[src/rtl/fifo_rst_pkg.sv]
// Shared definitions for the TMR FIFO reset sequencer and its FIFO-side responder:
// state codes, counter width and the bitwise majority vote.
package fifo_rst_pkg;

  localparam int unsigned STATE_W = 3;
  localparam int unsigned CNT_W   = 8;
  localparam int unsigned MAJ_W   = 32;

  typedef enum logic [STATE_W-1:0] {
    ST_IDLE      = 3'd0,
    ST_IN_RST    = 3'd1,
    ST_WAIT_BUSY = 3'd2,
    ST_CHECK     = 3'd3,
    ST_READY     = 3'd4,
    ST_FAULT     = 3'd5
  } state_e;

  // Callers zero-extend to MAJ_W and truncate the result back to their own width.
  function automatic logic [MAJ_W-1:0] maj3(input logic [MAJ_W-1:0] a,
                                            input logic [MAJ_W-1:0] b,
                                            input logic [MAJ_W-1:0] c);
    return (a & b) | (a & c) | (b & c);
  endfunction

endpackage

[src/rtl/tmr_vote_reg.sv]
// Triplicated register with asynchronous reset value, majority-voted output
// and a flag raised whenever the three replicas disagree.
module tmr_vote_reg
  import fifo_rst_pkg::*;
#(
  parameter int unsigned   W       = 1,
  parameter logic [W-1:0]  RST_VAL = '0
) (
  input  logic         clk,
  input  logic         rst,
  input  logic [W-1:0] d,
  output logic [W-1:0] q,
  output logic         mism
);

  logic [W-1:0] r0_q, r1_q, r2_q;

  always_ff @(posedge clk or posedge rst) begin
    if (rst) begin
      r0_q <= RST_VAL;
      r1_q <= RST_VAL;
      r2_q <= RST_VAL;
    end else begin
      r0_q <= d;
      r1_q <= d;
      r2_q <= d;
    end
  end

  always_comb begin
    q    = W'(maj3(MAJ_W'(r0_q), MAJ_W'(r1_q), MAJ_W'(r2_q)));
    mism = (r0_q != r1_q) || (r1_q != r2_q);
  end

endmodule

[src/rtl/fifo_rst_resp_tmr.sv]
// FIFO-side responder to the TMR reset sequencer: verifies that every FIFO honoured
// the reset, reports READY or ERR, and requests bounded re-sequencing.
module fifo_rst_resp_tmr
  import fifo_rst_pkg::*;
#(
  parameter int unsigned NFIFO     = 4,
  parameter int unsigned MIN_RST   = 3,
  parameter int unsigned TIMEOUT   = 63,
  parameter int unsigned MAX_RETRY = 3
) (
  input  logic             CLK,
  input  logic             RST,
  input  logic             FIFO_RST,
  input  logic             SEQ_DONE,
  input  logic [NFIFO-1:0] FIFO_BUSY,
  input  logic [NFIFO-1:0] FIFO_EMPTY,
  input  logic [NFIFO-1:0] FIFO_FULL,
  output logic             READY,
  output logic             ERR,
  output logic             RESEQ,
  output logic [1:0]       RETRIES,
  output logic             SEU_DET
);

  localparam logic [CNT_W-1:0] MIN_RST_C   = CNT_W'(MIN_RST);
  localparam logic [CNT_W-1:0] TIMEOUT_C   = CNT_W'(TIMEOUT);
  localparam logic [1:0]       MAX_RETRY_C = 2'(MAX_RETRY);

  state_e             state_v, state_d;
  logic [STATE_W-1:0] state_vq;
  logic [CNT_W-1:0]   cnt_v, cnt_d;
  logic [1:0]         retries_v, retries_d;
  logic [2:0]         out_v, out_d;
  logic               seu_v, seu_d;
  logic               reseq_d;
  logic               state_mism, cnt_mism, retries_mism, out_mism, seu_mism;

  assign state_v = state_e'(state_vq);

  always_comb begin
    state_d = state_v;
    cnt_d   = cnt_v;
    if (FIFO_RST && state_v != ST_IN_RST) begin
      state_d = ST_IN_RST;
      cnt_d   = 8'd1;
    end else begin
      case (state_v)
        ST_IDLE: ;
        ST_IN_RST: begin
          if (FIFO_RST) begin
            if (cnt_v != '1) cnt_d = cnt_v + 8'd1;
          end else if (cnt_v >= MIN_RST_C) begin
            state_d = ST_WAIT_BUSY;
            cnt_d   = '0;
          end else begin
            state_d = ST_FAULT;
          end
        end
        ST_WAIT_BUSY: begin
          if (FIFO_BUSY == '0) begin
            state_d = ST_CHECK;
            cnt_d   = '0;
          end else begin
            cnt_d = cnt_v + 8'd1;
            if (cnt_d >= TIMEOUT_C) state_d = ST_FAULT;
          end
        end
        ST_CHECK: begin
          if (SEQ_DONE) begin
            state_d = ((&FIFO_EMPTY) && !(|FIFO_FULL)) ? ST_READY : ST_FAULT;
          end else begin
            cnt_d = cnt_v + 8'd1;
            if (cnt_d >= TIMEOUT_C) state_d = ST_FAULT;
          end
        end
        ST_READY: ;
        ST_FAULT: ;
        default: state_d = ST_FAULT;
      endcase
    end
  end

  // Outputs decode the next state so they line up with the voted state register.
  always_comb begin
    reseq_d   = (state_d == ST_FAULT) && (state_v != ST_FAULT) && (retries_v < MAX_RETRY_C);
    retries_d = retries_v + {1'b0, reseq_d};
    out_d     = {state_d == ST_READY, state_d == ST_FAULT, reseq_d};
    seu_d     = seu_v | state_mism | cnt_mism | retries_mism | out_mism | seu_mism;
  end

  tmr_vote_reg #(.W(STATE_W), .RST_VAL(ST_IDLE)) u_state (
    .clk(CLK), .rst(RST), .d(state_d), .q(state_vq), .mism(state_mism)
  );

  tmr_vote_reg #(.W(CNT_W), .RST_VAL('0)) u_cnt (
    .clk(CLK), .rst(RST), .d(cnt_d), .q(cnt_v), .mism(cnt_mism)
  );

  tmr_vote_reg #(.W(2), .RST_VAL('0)) u_retries (
    .clk(CLK), .rst(RST), .d(retries_d), .q(retries_v), .mism(retries_mism)
  );

  tmr_vote_reg #(.W(3), .RST_VAL('0)) u_out (
    .clk(CLK), .rst(RST), .d(out_d), .q(out_v), .mism(out_mism)
  );

  tmr_vote_reg #(.W(1), .RST_VAL('0)) u_seu (
    .clk(CLK), .rst(RST), .d(seu_d), .q(seu_v), .mism(seu_mism)
  );

  assign READY   = out_v[2];
  assign ERR     = out_v[1];
  assign RESEQ   = out_v[0];
  assign RETRIES = retries_v;
  assign SEU_DET = seu_v;

endmodule
[config.mk]
export PLATFORM = asap7
export DESIGN_NAME = fifo_rst_resp_tmr
export DESIGN_NICKNAME = d
export VERILOG_FILES = /design/src/rtl/fifo_rst_pkg.sv /design/src/rtl/tmr_vote_reg.sv /design/src/rtl/fifo_rst_resp_tmr.sv
export SDC_FILE = /design/constraint.sdc
export NUM_CORES = 1
export LEC_CHECK = 0
export ABC_AREA = 1
export BUFFER_PORTS_ARGS = -buffer_cell BUFx2_ASAP7_75t_R
export CELL_PAD_IN_SITES_DETAIL_PLACEMENT = 1
export CELL_PAD_IN_SITES_GLOBAL_PLACEMENT = 2
export CORE_MARGIN = 2
export CORE_UTILIZATION = 37
export CORNER = BC
export CTS_BUF_LIST = BUFx4_ASAP7_75t_R BUFx8_ASAP7_75t_R BUFx16f_ASAP7_75t_R
export DETAILED_ROUTE_END_ITERATION = 6
export GPL_ROUTABILITY_DRIVEN = 0
export PLACE_DENSITY_LB_ADDON = 0.12
export RECOVER_POWER = 50
export REMOVE_ABC_BUFFERS = 1
export SETUP_SLACK_MARGIN = 20.0
export SLEW_MARGIN = 25
export SYNTH_ARGS = -nofsm -noshare
export SYNTH_HDL_FRONTEND = slang
export SYNTH_SLANG_ARGS = --single-unit
[constraint.sdc]
# times in ps, capacitances in fF
create_clock -name CLK -period 300 [get_ports CLK]
set_input_delay 15 -clock CLK [delete_from_list [all_inputs] [get_ports CLK]]
set_output_delay 15 -clock CLK [all_outputs]
set_load 5 [all_outputs]
After elaboration in Yosys (flattened, before gate mapping)
Cells that the tools add are included.
Storage, ports and cells
  logic and storage cells: 60
  output and inout bits: 6
  flip-flop bits (word level): 17
Cells by class
  bitwise gates (word level): 15
  multiplexer cells: 15
  $lt $le $gt $ge: 3
  equal/unequal tests: 10
  reduce and logical (&&, ||, !) cells: 10
  $add $sub $neg: 2
Operators with widths (count)
  two-way mux 8 bit: 6
  case mux 8 bit (3 select lines): 1
  two-way mux 3 bit: 6
  bitwise OR 8 bit: 2
  == test 3 bit (second input constant): 4
  bitwise OR 3 bit: 4
  case mux 3 bit (4 select lines): 1
  adder 8 x 1 -> 8 bit (second input constant): 1
  AND 8 bit: 1
  >= comparator 8 x 2 -> 1 bit (second input constant): 1
  >= comparator 8 x 6 -> 1 bit (second input constant): 1
  inequality test 8 bit (second input constant): 1
  AND 3 bit: 2
  == test 3 x 2 -> 1 bit (second input constant): 2
  logical AND 1 bit: 4
  zero test 4 bit: 1
  bitwise OR 2 bit: 2
  AND reduction 4 bit: 1
  OR reduction 4 bit: 1
  == test 3 x 1 -> 1 bit (second input constant): 1
  zero test 3 bit: 1
  inequality test 3 x 1 -> 1 bit (second input constant): 1
  inequality test 3 bit (second input constant): 1
  OR reduction 3 bit: 1
  7 further kinds: 8

Longest topological paths before layout
Gate-level depths: netlist of the first run.
  depth after elaboration: 13
  gate-level depth with buffers: 11
  depth with buffers taken out: 11

Modules after synthesis
A second synthesis of the first run with hierarchy kept.
Second synthesis, totals
  cell total of the unflattened synthesis: 193
  area total of the unflattened synthesis: 22.220 um^2
By module, submodules not included
  fifo_rst_resp_tmr: instances 1, area each 13.370 um^2, cells each 139
  tmr_vote_reg (u_cnt): instances 1, area each 3.849 um^2, cells each 20
  tmr_vote_reg (u_out ...): instances 2, area each 1.589 um^2, cells each 10
  tmr_vote_reg (u_retries): instances 1, area each 1.137 um^2, cells each 8
  tmr_vote_reg (u_seu): instances 1, area each 0.685 um^2, cells each 6

Worst setup path before layout of the first run
Ideal clock, no wire load.
  path type: register to register
  start: register u_cnt.r0_q[1]
  end: register u_retries.r0_q[0]
  buffers on the path: 0
  slack: 78.3 ps
  clock period less this slack: 221.7 ps
  stages on the path, launching flop included: 11
  data required time: 285.0 ps
  data arrival time: 206.7 ps
  cells stage by stage: DFFASRHQNx1 -> NOR2x2 -> NAND2x2 -> NOR2x2 -> NOR2x1 -> OAI21x1 -> OAI21x1 -> NAND2x2 -> NAND3x1 -> OAI21x1 -> NAND2x2
On the way
  cells in the longest elaborated chain, start to end: 13
  elaborated cells between the ends (all ways): 17
  classes of those cells: add/sub (2); order compare (2); eq/ne (1); mux (7); bitwise (3); reduce/logical (2)
Ends and longest elaborated chain
  start, declared: line tmr_vote_reg.sv:16  | logic [W-1:0] r0_q, r1_q, r2_q;
  start signal, assigned: line tmr_vote_reg.sv:20  | r0_q <= RST_VAL;
  start signal, assigned: line tmr_vote_reg.sv:24  | r0_q <= d;
  AND 8 bit *: line fifo_rst_pkg.sv:22  | return (a & b) | (a & c) | (b & c);
  bitwise OR 8 bit: line fifo_rst_pkg.sv:22
  bitwise OR 8 bit *: line fifo_rst_pkg.sv:22
  adder 8 x 1 -> 8 bit: line fifo_rst_resp_tmr.sv:64, fifo_rst_resp_tmr.sv:72
  >= comparator 8 x 6 -> 1 bit: line fifo_rst_resp_tmr.sv:65, fifo_rst_resp_tmr.sv:73
  two-way mux 3 bit: line fifo_rst_resp_tmr.sv:65, fifo_rst_resp_tmr.sv:73
  two-way mux 3 bit (on tied branches): line fifo_rst_resp_tmr.sv:60, fifo_rst_resp_tmr.sv:69
  case mux 3 bit (4 select lines) *: line fifo_rst_resp_tmr.sv:47  | case (state_v)
  two-way mux 3 bit *: line fifo_rst_resp_tmr.sv:43  | if (FIFO_RST && state_v != ST_IN_RST) begin
  via state_d[0]: line fifo_rst_resp_tmr.sv:29  | state_e state_v, state_d;
  == test 3 bit *: line fifo_rst_resp_tmr.sv:85  | reseq_d = (state_d == ST_FAULT) && (state_v != ST_FAULT) && (retries_v < MAX_RETRY_C);
  logical AND 1 bit * (2 in a row): line fifo_rst_resp_tmr.sv:85
  adder 2 x 1 -> 2 bit *: line fifo_rst_resp_tmr.sv:86  | retries_d = retries_v + {1'b0, reseq_d};
  via retries_d[0]: line fifo_rst_resp_tmr.sv:32  | logic [1:0] retries_v, retries_d;
  end signal, assigned: line tmr_vote_reg.sv:20
  end signal, assigned: line tmr_vote_reg.sv:24
  end, declared: line tmr_vote_reg.sv:16
Mark *: on every way through the listed nets, which the timed path passes. The rest lies on a longest branch.

Worst setup path after layout of the first run
Same ends and word-level chain as after synthesis.

==> run_results.csv, run 1 <==
group,metric,value,unit
outcome,status,"completed",
critical_path,crit_required,325,ps
die,dieArea,125,um2
clock_tree,cts_max_path_buffers,2,
sta,fin_crit,237,ps
power,p_leak,11.7,nW
die,core-area,47.7,um2
final_layout,final_area,22.9,um2
placed_design,hpwl,351,um
power,power.density,17300,nW/um2
final_layout,diodes,0,
sta,period_share,78.8,%
critical_path,critPathTopFamily,"simple AND/OR/NAND/NOR gates",
synth,ys_types,28,
clock_tree,h-tree-depth,1,
synth,synth_area_leaders,"DFFASRHQNx1 32%, NOR2x1 8.8%, OAI21x1 8.0%",
critical_path,crit_type,"flip-flop to flip-flop",
route,drt_first_pass_iters,2,
synth,netlist.top_cell.by_area,"DFFASRHQNx1",
synth,synth_cells,152,
synth,ys_ff_latch,16,
synth,synth_most_common_cell,"INVx1",
synth,synth_top_area_share,32.0,%
critical_path,cp_slowest_cell,"DFFASRHQNx1",
clock_tree,clk_pin_slew_worst_paths,15,ps
route,vias,1363,
sta,fmax,4.23,GHz
route,drtAntennaViolNets,0,
synth,ys.flop_type,"DFFASRHQNx1",
synth,yosysSeqAreaShare,32.0,%
die,io_pins,22,
clock_tree,cts_tree,"done",
route,totalWireLength,413,um
clock_tree,cts.sinks,16,
critical_path,path_max_fanout,5,
synth,yosysWarnings,1,
hold_path,hold_path.class,"input pin to flip-flop",
critical_path,cp_cell_sequence,"NOR2x2 -> NAND2x2 -> NOR2x2 -> NOR2x1 -> OAI21x1 -> OAI21x1 -> NAND2x2 -> NAND3x1 -> OAI21x1 -> NAND2x2",
sta,fin_setup_tns,0,ps
final_layout,fillers,340,
critical_path,worst_path_largest_cell_delay,60,ps
die,die_h,11.2,um
synth,yosys-top-cells-count,"26 x INVx1, 19 x NOR2x1, 16 x DFFASRHQNx1",
sta,whs,10.2,ps
critical_path,cp-start-kind,"flip-flop",
critical_path,r2r_cells,10,
grt,grt_pass1_vias,1382,
synth,synthesis.area,19.0,um2
die,fp-row-count,25,
hold_path,min_to,"u_cnt.r0_q[4]",
clock_tree,cts_inserted_buffers,3,
final_layout,area_delta_synth_final,20.9,%
critical_path,cp_num_buf_inv,0,
critical_path,cp-end-kind,"flip-flop",
sta,rsz0062_at_grt,"false",
die,start_util,39.7,%
clock_tree,clock_latency,38,ps
critical_path,r2r_start,"u_cnt.r0_q[1]",
route,wl_per_cell,1.72,um
job,drv_cap,0,
grt,grt_usage,4.29,%
route,vias_per_cell,5.68,
synth,synthArstFlopShare,100,%
sta,drv_slew,0,
final_layout,final_core_util,48.0,%
critical_path,worst_ep_arrival_time,262,ps
synth,synth.avg_cell_area,0.125,um2
grt,grt_max_degree,17,
route,drt_iter0_markers,36,
sta,setup_viol,0,
placed_design,portBuffers,20,
sta,clock_skew,1.49,ps
grt,grt_pass1_wl,681,um
critical_path,rrSetupSlack,63,ps
critical_path,r2r-end,"u_retries.r0_q[0]",
final_layout,drive_above_1_share,25.3,%
route,drc,0,
clock_tree,post-cts-setup-buffers,0,
placed_design,dpl_cell_area,22.3,um2
grt,overflow,0,
clock_tree,cts-root-buf,"BUFx4",
sta,finalHoldViolations,0,
sta,worst_pin_slew,100,ps
hold_path,whs_path_depth,4,
final_layout,finalNetCount,207,
hold_path,hold_start,"SEQ_DONE",
sta,slew_headroom,68.6,%
die,die_w,11.2,um
power,vdd_ir_drop_max,2.54,mV
clock_tree,cts_resized,0,
power,power,0.396,mW
-- worst max-delay path by stage --
| stage | to | from | cells after the start |
|---|---|---|---|
| floorplan | u_retries.r0_q[0] | u_cnt.r0_q[1] | 10 |
| global placement | u_retries.r0_q[0] | u_cnt.r0_q[1] | 10 |
| detailed placement | u_retries.r0_q[0] | u_cnt.r0_q[1] | 10 |
| CTS | u_retries.r0_q[0] | u_cnt.r0_q[1] | 10 |
| global route | u_retries.r0_q[0] | u_cnt.r0_q[1] | 10 |
| finish | u_retries.r0_q[0] | u_cnt.r0_q[1] | 10 |
-- flip-flops by register name (all words and copies together), names as in the netlist --
| name | flops |
|---|---|
| u_out.r0_q | 3 |
| u_retries.r0_q | 2 |
| u_state.r0_q | 3 |
| u_cnt.r0_q | 8 |
-- cells in the final DEF, fill, tap and decap left out, drive strengths merged --
cell and count:
INV 28, BUF 26, NOR2 24, NAND2 17, DFFASRHQN 16, TIEHI 16, OAI21 13, AO21 9
AOI21 6, NAND3 6, AND2 6, AND3 3, NOR3 3, AO32 3, OAI22 3, XOR2 3
OA21 2, OR2 1, AO22 1, OR4 1, AND4 1, OR3 1, TIELO 1
-- where the power goes --
| group | leakage, nW | switching [mW] | internal [mW] |
|---|---|---|---|
| combinational | 9.61 | 0.134 | 0.0781 |
| clock | 0.381 | 0.0278 | 0.0389 |
| sequential | 1.74 | 0.0279 | 0.0894 |
-- logic make-up (layout without fill, tap and decap cells) --
kind of cell,count (synthesis),in the layout,share of synthesized area (%)
AND/OR/NAND/NOR,63,63,35.4
AO/OA/AOI/OAI,37,37,21.8
buffers and inverters,31,54,7.84
flip-flops,16,16,32.0
XOR/XNOR,3,3,2.54
other,2,17,0.461
-- layer usage --
| metal | wire length (um) | track usage [%] | up-vias |
|---|---|---|---|
| M1 | - | - | 545 |
| M2 | 170 | 9.20 | 764 |
| M3 | 199 | 8.53 | 47 |
| M4 | 39 | 2.29 | 7 |
| M5 | 3 | 0.729 | 0 |
| M6 | 0 | 0 | 0 |
| M7 | 0 | 0 | - |
-- stage by stage --
stage	setup slack, ps	instances
2_1_floorplan	78.1	164
3_3_place_gp	72.5	234
3_5_place_dp	65.3	234
4_1_cts	63.7	240
5_1_grt	52.7	240
6_report	63.5	240
-- area by class of cell --
type | count | area, um2 | share of cell area, %
clock buffer | 4 | 0.481 | 2.10
inverter | 28 | 1.25 | 5.47
multi-input combinational | 103 | 11.3 | 49.4
sequential | 16 | 6.07 | 26.4
timing repair buffer | 22 | 1.60 | 6.99
tie | 17 | 0.744 | 3.24
tap | 50 | 1.46 | 6.36
-- repair_timing --
action	in CTS	in global routing
hold buffers	2	0
endpoints found under the hold margin	10	0
endpoints found under the setup margin	0	0
-- worst min-delay path, stage by stage --
cell,delay [ps]
BUFx2,13
AO32x1,18
OAI21x1,8
NAND2x1,6
Power figures use the tool's default switching activity.
==> run 2: changes to the inputs <==
- clock period: 300 -> 230 ps (I/O delays scaled with it)
==> run_results.csv, run 2 (synthesis results as in run 1) <==
group,metric,value,unit
outcome,status,"completed",
sta,period_share,91.3,%
sta,finalHoldViolations,0,
grt,grt_pass1_wl,720,um
die,start_util,39.7,%
hold_path,whs_path_depth,4,
critical_path,r2r_start,"u_cnt.r0_q[3]",
route,vias,1476,
grt,grt_max_degree,17,
route,drt_first_pass_iters,2,
final_layout,final_common_cell,"INVx1",
critical_path,worst_path_largest_cell_delay,54,ps
power,vdd_ir_drop_max,4.05,mV
critical_path,path_max_fanout,3,
job,drv_cap,0,
grt,grt_pass1_vias,1448,
clock_tree,cts_max_path_buffers,2,
final_layout,largest_register_ffs,8,
final_layout,top_regs,"u_cnt.r0_q (8), u_out.r0_q (3), u_state.r0_q (3)",
sta,slew_headroom,67.2,%
clock_tree,cts_tree,"done",
die,fp-row-count,25,
sta,clock_skew,2.59,ps
critical_path,critPathTopFamily,"simple AND/OR/NAND/NOR gates",
die,die_h,11.2,um
placed_design,place_ws,11.4,ps
route,drtAntennaViolNets,0,
final_layout,finalNetCount,228,
die,io_pins,22,
sta,fin_crit,210,ps
power,p_leak,14.5,nW
route,routed-wl-m3,211,um
route,wl_m2,177,um
sta,rsz0062_at_grt,"true",
critical_path,worst_ep_arrival_time,236,ps
final_layout,drive_above_1_share,35.5,%
sta,worst_pin_slew,105,ps
final_layout,final_cell_mix,"25 x INVx1, 22 x BUFx2, 21 x BUFx3, 17 x NOR2x1",
grt,grt_usage,4.50,%
final_layout,area_delta_synth_final,32.7,%
route,drt_iter0_markers,27,
die,core-area,47.7,um2
power,power.density,22400,nW/um2
critical_path,cp_cell_sequence,"NOR2x2 -> NAND3x2 -> NOR2x2 -> OAI21x1 -> OAI21x1 -> NAND2x2 -> NAND3x1 -> BUFx3 -> OAI21x1",
critical_path,crit_required,256,ps
placed_design,portBuffers,20,
route,totalWireLength,444,um
critical_path,cp-start-kind,"flip-flop",
hold_path,hold_start,"FIFO_RST",
clock_tree,h-tree-depth,1,
critical_path,crit_type,"flip-flop to flip-flop",
clock_tree,cts-root-buf,"BUFx4",
critical_path,rrSetupSlack,20,ps
sta,fmax,4.76,GHz
final_layout,regMostFlops,"u_cnt.r0_q",
grt,overflow,0,
clock_tree,cts.sinks,16,
critical_path,r2r-end,"u_retries.r0_q[1]",
critical_path,crit_top_cell,"OAI21x1",
route,wl_m4,50,um
sta,fin_setup_tns,0,ps
clock_tree,clock_latency,39,ps
hold_path,hold_path.class,"input pin to flip-flop",
hold_path,min_to,"u_state.r0_q[1]",
critical_path,cp_num_buf_inv,1,
sta,drv_slew,0,
final_layout,diodes,0,
route,drc,0,
clock_tree,cts_inserted_buffers,3,
route,wl_per_cell,1.70,um
route,vias_per_cell,5.66,
sta,worst_slack,20.0,ps
sta,setup_viol,0,
placed_design,hpwl,367,um
critical_path,r2r_cells,9,
critical_path,cp-end-kind,"flip-flop",
clock_tree,clk_pin_slew_worst_paths,17,ps
die,dieArea,125,um2
die,die_w,11.2,um
critical_path,cp_slowest_cell,"DFFASRHQNx1",
-- run 2: cell types whose count changed in the layout (fill, tap and decap cells not counted), sizes merged --
cell  delta
BUF     +21
-- run 2: final cells by class --
class / instances / area (um2)
clock buffers: 4 / 0.481
fillers: 371 / 22.6
inverters: 28 / 1.27
multi-input cells: 103 / 11.7
flip-flops and latches: 16 / 6.07
well taps: 50 / 1.46
tie cells: 17 / 0.744
repair buffers: 43 / 3.44
-- run 2: how the worst max path moves through the flow --
stage / from / endpoint / slack (ps) / cells after the start
2_1_floorplan: u_cnt.r0_q[1] / u_retries.r0_q[0] / 8 / 10
3_3_place_gp: u_state.r0_q[1] / u_cnt.r0_q[4] / 15 / 10
3_5_place_dp: u_state.r0_q[1] / u_cnt.r0_q[4] / 11 / 10
4_1_cts: u_cnt.r0_q[3] / u_retries.r0_q[1] / 18 / 9
5_1_grt: u_cnt.r0_q[3] / u_retries.r0_q[0] / 10 / 10
6_report: u_cnt.r0_q[3] / u_retries.r0_q[1] / 20 / 9
-- run 2: layer usage --
layer,track usage (%),share of wire [%],vias to the layer above
M1,-,-,585
M2,10.0,40,813
M3,8.73,48,70
M4,2.35,11,8
M5,0.696,0.90,0
M6,0,0,0
M7,0,0,-
-- run 2: report_power, final --
group	switching (mW)	internal, mW	total (mW)
clock network	0.0366	0.0507	0.0873
logic	0.201	0.136	0.338
registers	0.0226	0.116	0.139
-- run 2: repair_timing --
item                                    CTS  global route
endpoints found under the hold margin    17             0
gates resized for setup                   1             5
setup buffers                             4             7
hold buffers                              2             0
pin swaps                                 5             7
endpoints found under the setup margin    3             5
-- run 2: stage by stage --
| step | cell area (um2) | total power [mW] | instances | hold WS [ps] | util (%) |
|---|---|---|---|---|---|
| after floorplan | 19.4 | 0.389 | 164 | 17.7 | - |
| after global placement | 23.2 | 0.450 | 244 | 37.1 | 48.5 |
| after detailed placement | 23.2 | 0.453 | 244 | 38.2 | 48.5 |
| after CTS | 24.2 | 0.552 | 254 | 7.77 | 50.7 |
| after global routing | 25.2 | 0.587 | 261 | 8.68 | 52.7 |
| final | 25.2 | 0.564 | 261 | 6.40 | 52.7 |
-- run 2: worst min-delay path, stage by stage --
cell and delay [ps]:
BUFx2 10, BUFx2 15, AOI21x1 7, AO32x1 14
==> run 3: changes to the inputs <==
- CTS_BUF_LIST: BUFx4_ASAP7_75t_R BUFx8_ASAP7_75t_R BUFx16f_ASAP7_75t_R -> default
- clock period: 230 -> 240 ps (I/O delays scaled with it)
==> run_results.csv, run 3 (synthesis results as in run 1) <==
group,metric,value,unit
sta,finalHoldViolations,0,
final_layout,regMostFlops,"u_cnt.r0_q",
grt,grt_pass1_wl,697,um
sta,drv_slew,0,
grt,grt_max_degree,17,
die,core-area,47.7,um2
critical_path,rrSetupSlack,20,ps
hold_path,min_to,"u_cnt.r0_q[4]",
route,wl_per_cell,1.70,um
die,die_h,11.2,um
route,routed-wl-m3,214,um
route,drt_iter0_markers,24,
clock_tree,clk_pin_slew_worst_paths,23,ps
sta,rsz0062_at_grt,"true",
critical_path,r2r_cells,9,
route,vias,1467,
critical_path,critPathTopFamily,"simple AND/OR/NAND/NOR gates",
power,swShare,48.4,%
hold_path,hold_path.class,"input pin to flip-flop",
die,start_util,39.7,%
job,drv_cap,0,
power,p_leak,14.5,nW
die,fp-row-count,25,
power,p_int,0.265,mW
grt,grt_pass1_vias,1389,
sta,whs,9.73,ps
critical_path,worst_path_largest_cell_delay,57,ps
clock_tree,cts_max_path_buffers,2,
sta,slew_headroom,68.1,%
critical_path,path_max_fanout,4,
placed_design,portBuffers,20,
sta,clock_skew,2.66,ps
final_layout,area_delta_synth_final,31.9,%
sta,worst_pin_slew,102,ps
critical_path,cp_slowest_cell,"DFFASRHQNx1",
sta,setup_viol,0,
final_layout,top_regs,"u_cnt.r0_q (8), u_out.r0_q (3), u_state.r0_q (3)",
route,drc,0,
route,totalWireLength,438,um
critical_path,worst_ep_arrival_time,240,ps
power,p_switching,0.249,mW
clock_tree,cts_tree,"done",
critical_path,cp-end-kind,"flip-flop",
final_layout,finalNetCount,225,
final_layout,final_cell_mix,"25 x BUFx2, 24 x INVx1, 18 x BUFx3, 16 x DFFASRHQNx1, 16 x TIEHIx1",
critical_path,cp_cell_sequence,"NOR2x2 -> NAND3x2 -> NOR3x2 -> NOR2x2 -> OAI21x1 -> AOI21x1 -> NAND3x1 -> BUFx3 -> OAI21x1",
clock_tree,cts-root-buf,"BUFx2",
sta,fin_crit,220,ps
outcome,status,"completed",
die,die_w,11.2,um
clock_tree,h-tree-depth,1,
final_layout,drive_above_1_share,36.1,%
route,top_layer,"M5",
power,combPwrFrac,60.0,%
critical_path,cp-start-kind,"flip-flop",
route,wl_m2,170,um
sta,fin_setup_tns,0,ps
power,seqPwrFrac,26.4,%
route,drt_first_pass_iters,2,
route,drtAntennaViolNets,0,
placed_design,hpwl,361,um
grt,grt_usage,4.42,%
die,io_pins,22,
hold_path,whs_path_depth,4,
final_layout,largest_register_ffs,8,
final_layout,final_common_cell,"BUFx2",
clock_tree,cts_inserted_buffers,3,
critical_path,r2r-end,"u_retries.r0_q[1]",
critical_path,cp_num_buf_inv,1,
final_layout,diodes,0,
sta,period_share,91.6,%
power,power,0.514,mW
clock_tree,clock_latency,33,ps
sta,fmax,4.55,GHz
critical_path,crit_required,260,ps
grt,overflow,0,
hold_path,hold_start,"SEQ_DONE",
die,dieArea,125,um2
power,power.density,20500,nW/um2
power,clock_power_share,13.7,%
critical_path,r2r_start,"u_cnt.r0_q[4]",
power,vdd_ir_drop_max,3.32,mV
critical_path,crit_type,"flip-flop to flip-flop",
route,vias_per_cell,5.69,
clock_tree,cts.sinks,16,
route,wl_m4,48,um
run 3: tightest hold or removal path: stages:
cell	delay, ps
BUFx2	13
AO32x1	17
OAI21x1	8
NAND2x1	6
run 3: metal layers:
layer / vias to the layer above / track usage [%]
M7: - / 0
M6: 0 / 0
M5: 0 / 0.828
M4: 7 / 2.32
M3: 73 / 8.36
M2: 808 / 9.96
M1: 579 / -
run 3: repair_timing:
action / 4_1_cts / 5_1_grt
hold buffers: 2 / 0
setup buffers: 3 / 9
pin swaps: 2 / 11
gates resized for setup: 1 / 9
endpoints found under the hold margin: 10 / 0
endpoints found under the setup margin: 2 / 5
run 3: cell type report:
cell class / instances / area [um2]
well taps: 50 / 1.46
fillers: 360 / 22.7
multi-input cells: 103 / 11.9
inverters: 28 / 1.28
tie cells: 17 / 0.744
repair buffers: 40 / 3.18
clock buffers: 4 / 0.394
flip-flops and latches: 16 / 6.07
run 3: metrics by stage:
stage | utilization (%) | cell area (um2) | setup WS [ps] | std cells
2_1_floorplan | - | 19.4 | 18.1 | 164
3_3_place_gp | 47.8 | 22.8 | 23.1 | 240
3_5_place_dp | 47.8 | 22.8 | 19.4 | 240
4_1_cts | 49.6 | 23.7 | 19.0 | 249
5_1_grt | 52.4 | 25.0 | 13.9 | 258
6_report | 52.4 | 25.0 | 20.2 | 258
run 3: worst max path at each step:
stage                  start                end  slack [ps]  cells past startpoint
3_5_place_dp   u_cnt.r0_q[3]  u_retries.r0_q[0]          19                     10
6_report       u_cnt.r0_q[4]  u_retries.r0_q[1]          20                      9
2_1_floorplan  u_cnt.r0_q[1]  u_retries.r0_q[0]          18                     10
3_3_place_gp   u_cnt.r0_q[3]  u_retries.r0_q[0]          23                     10
5_1_grt        u_cnt.r0_q[4]  u_retries.r0_q[1]          14                      9
4_1_cts        u_cnt.r0_q[4]  u_retries.r0_q[1]          19                      9
run 3: power by group through the flow:
stage | logic, mW | registers [mW] | clock network, mW
after floorplan | 0.227 | 0.145 | 0
after detailed placement | 0.286 | 0.140 | 0
after CTS | 0.296 | 0.138 | 0.0703
after global routing | 0.324 | 0.137 | 0.0740
final | 0.308 | 0.135 | 0.0703
after global placement | 0.284 | 0.140 | 0
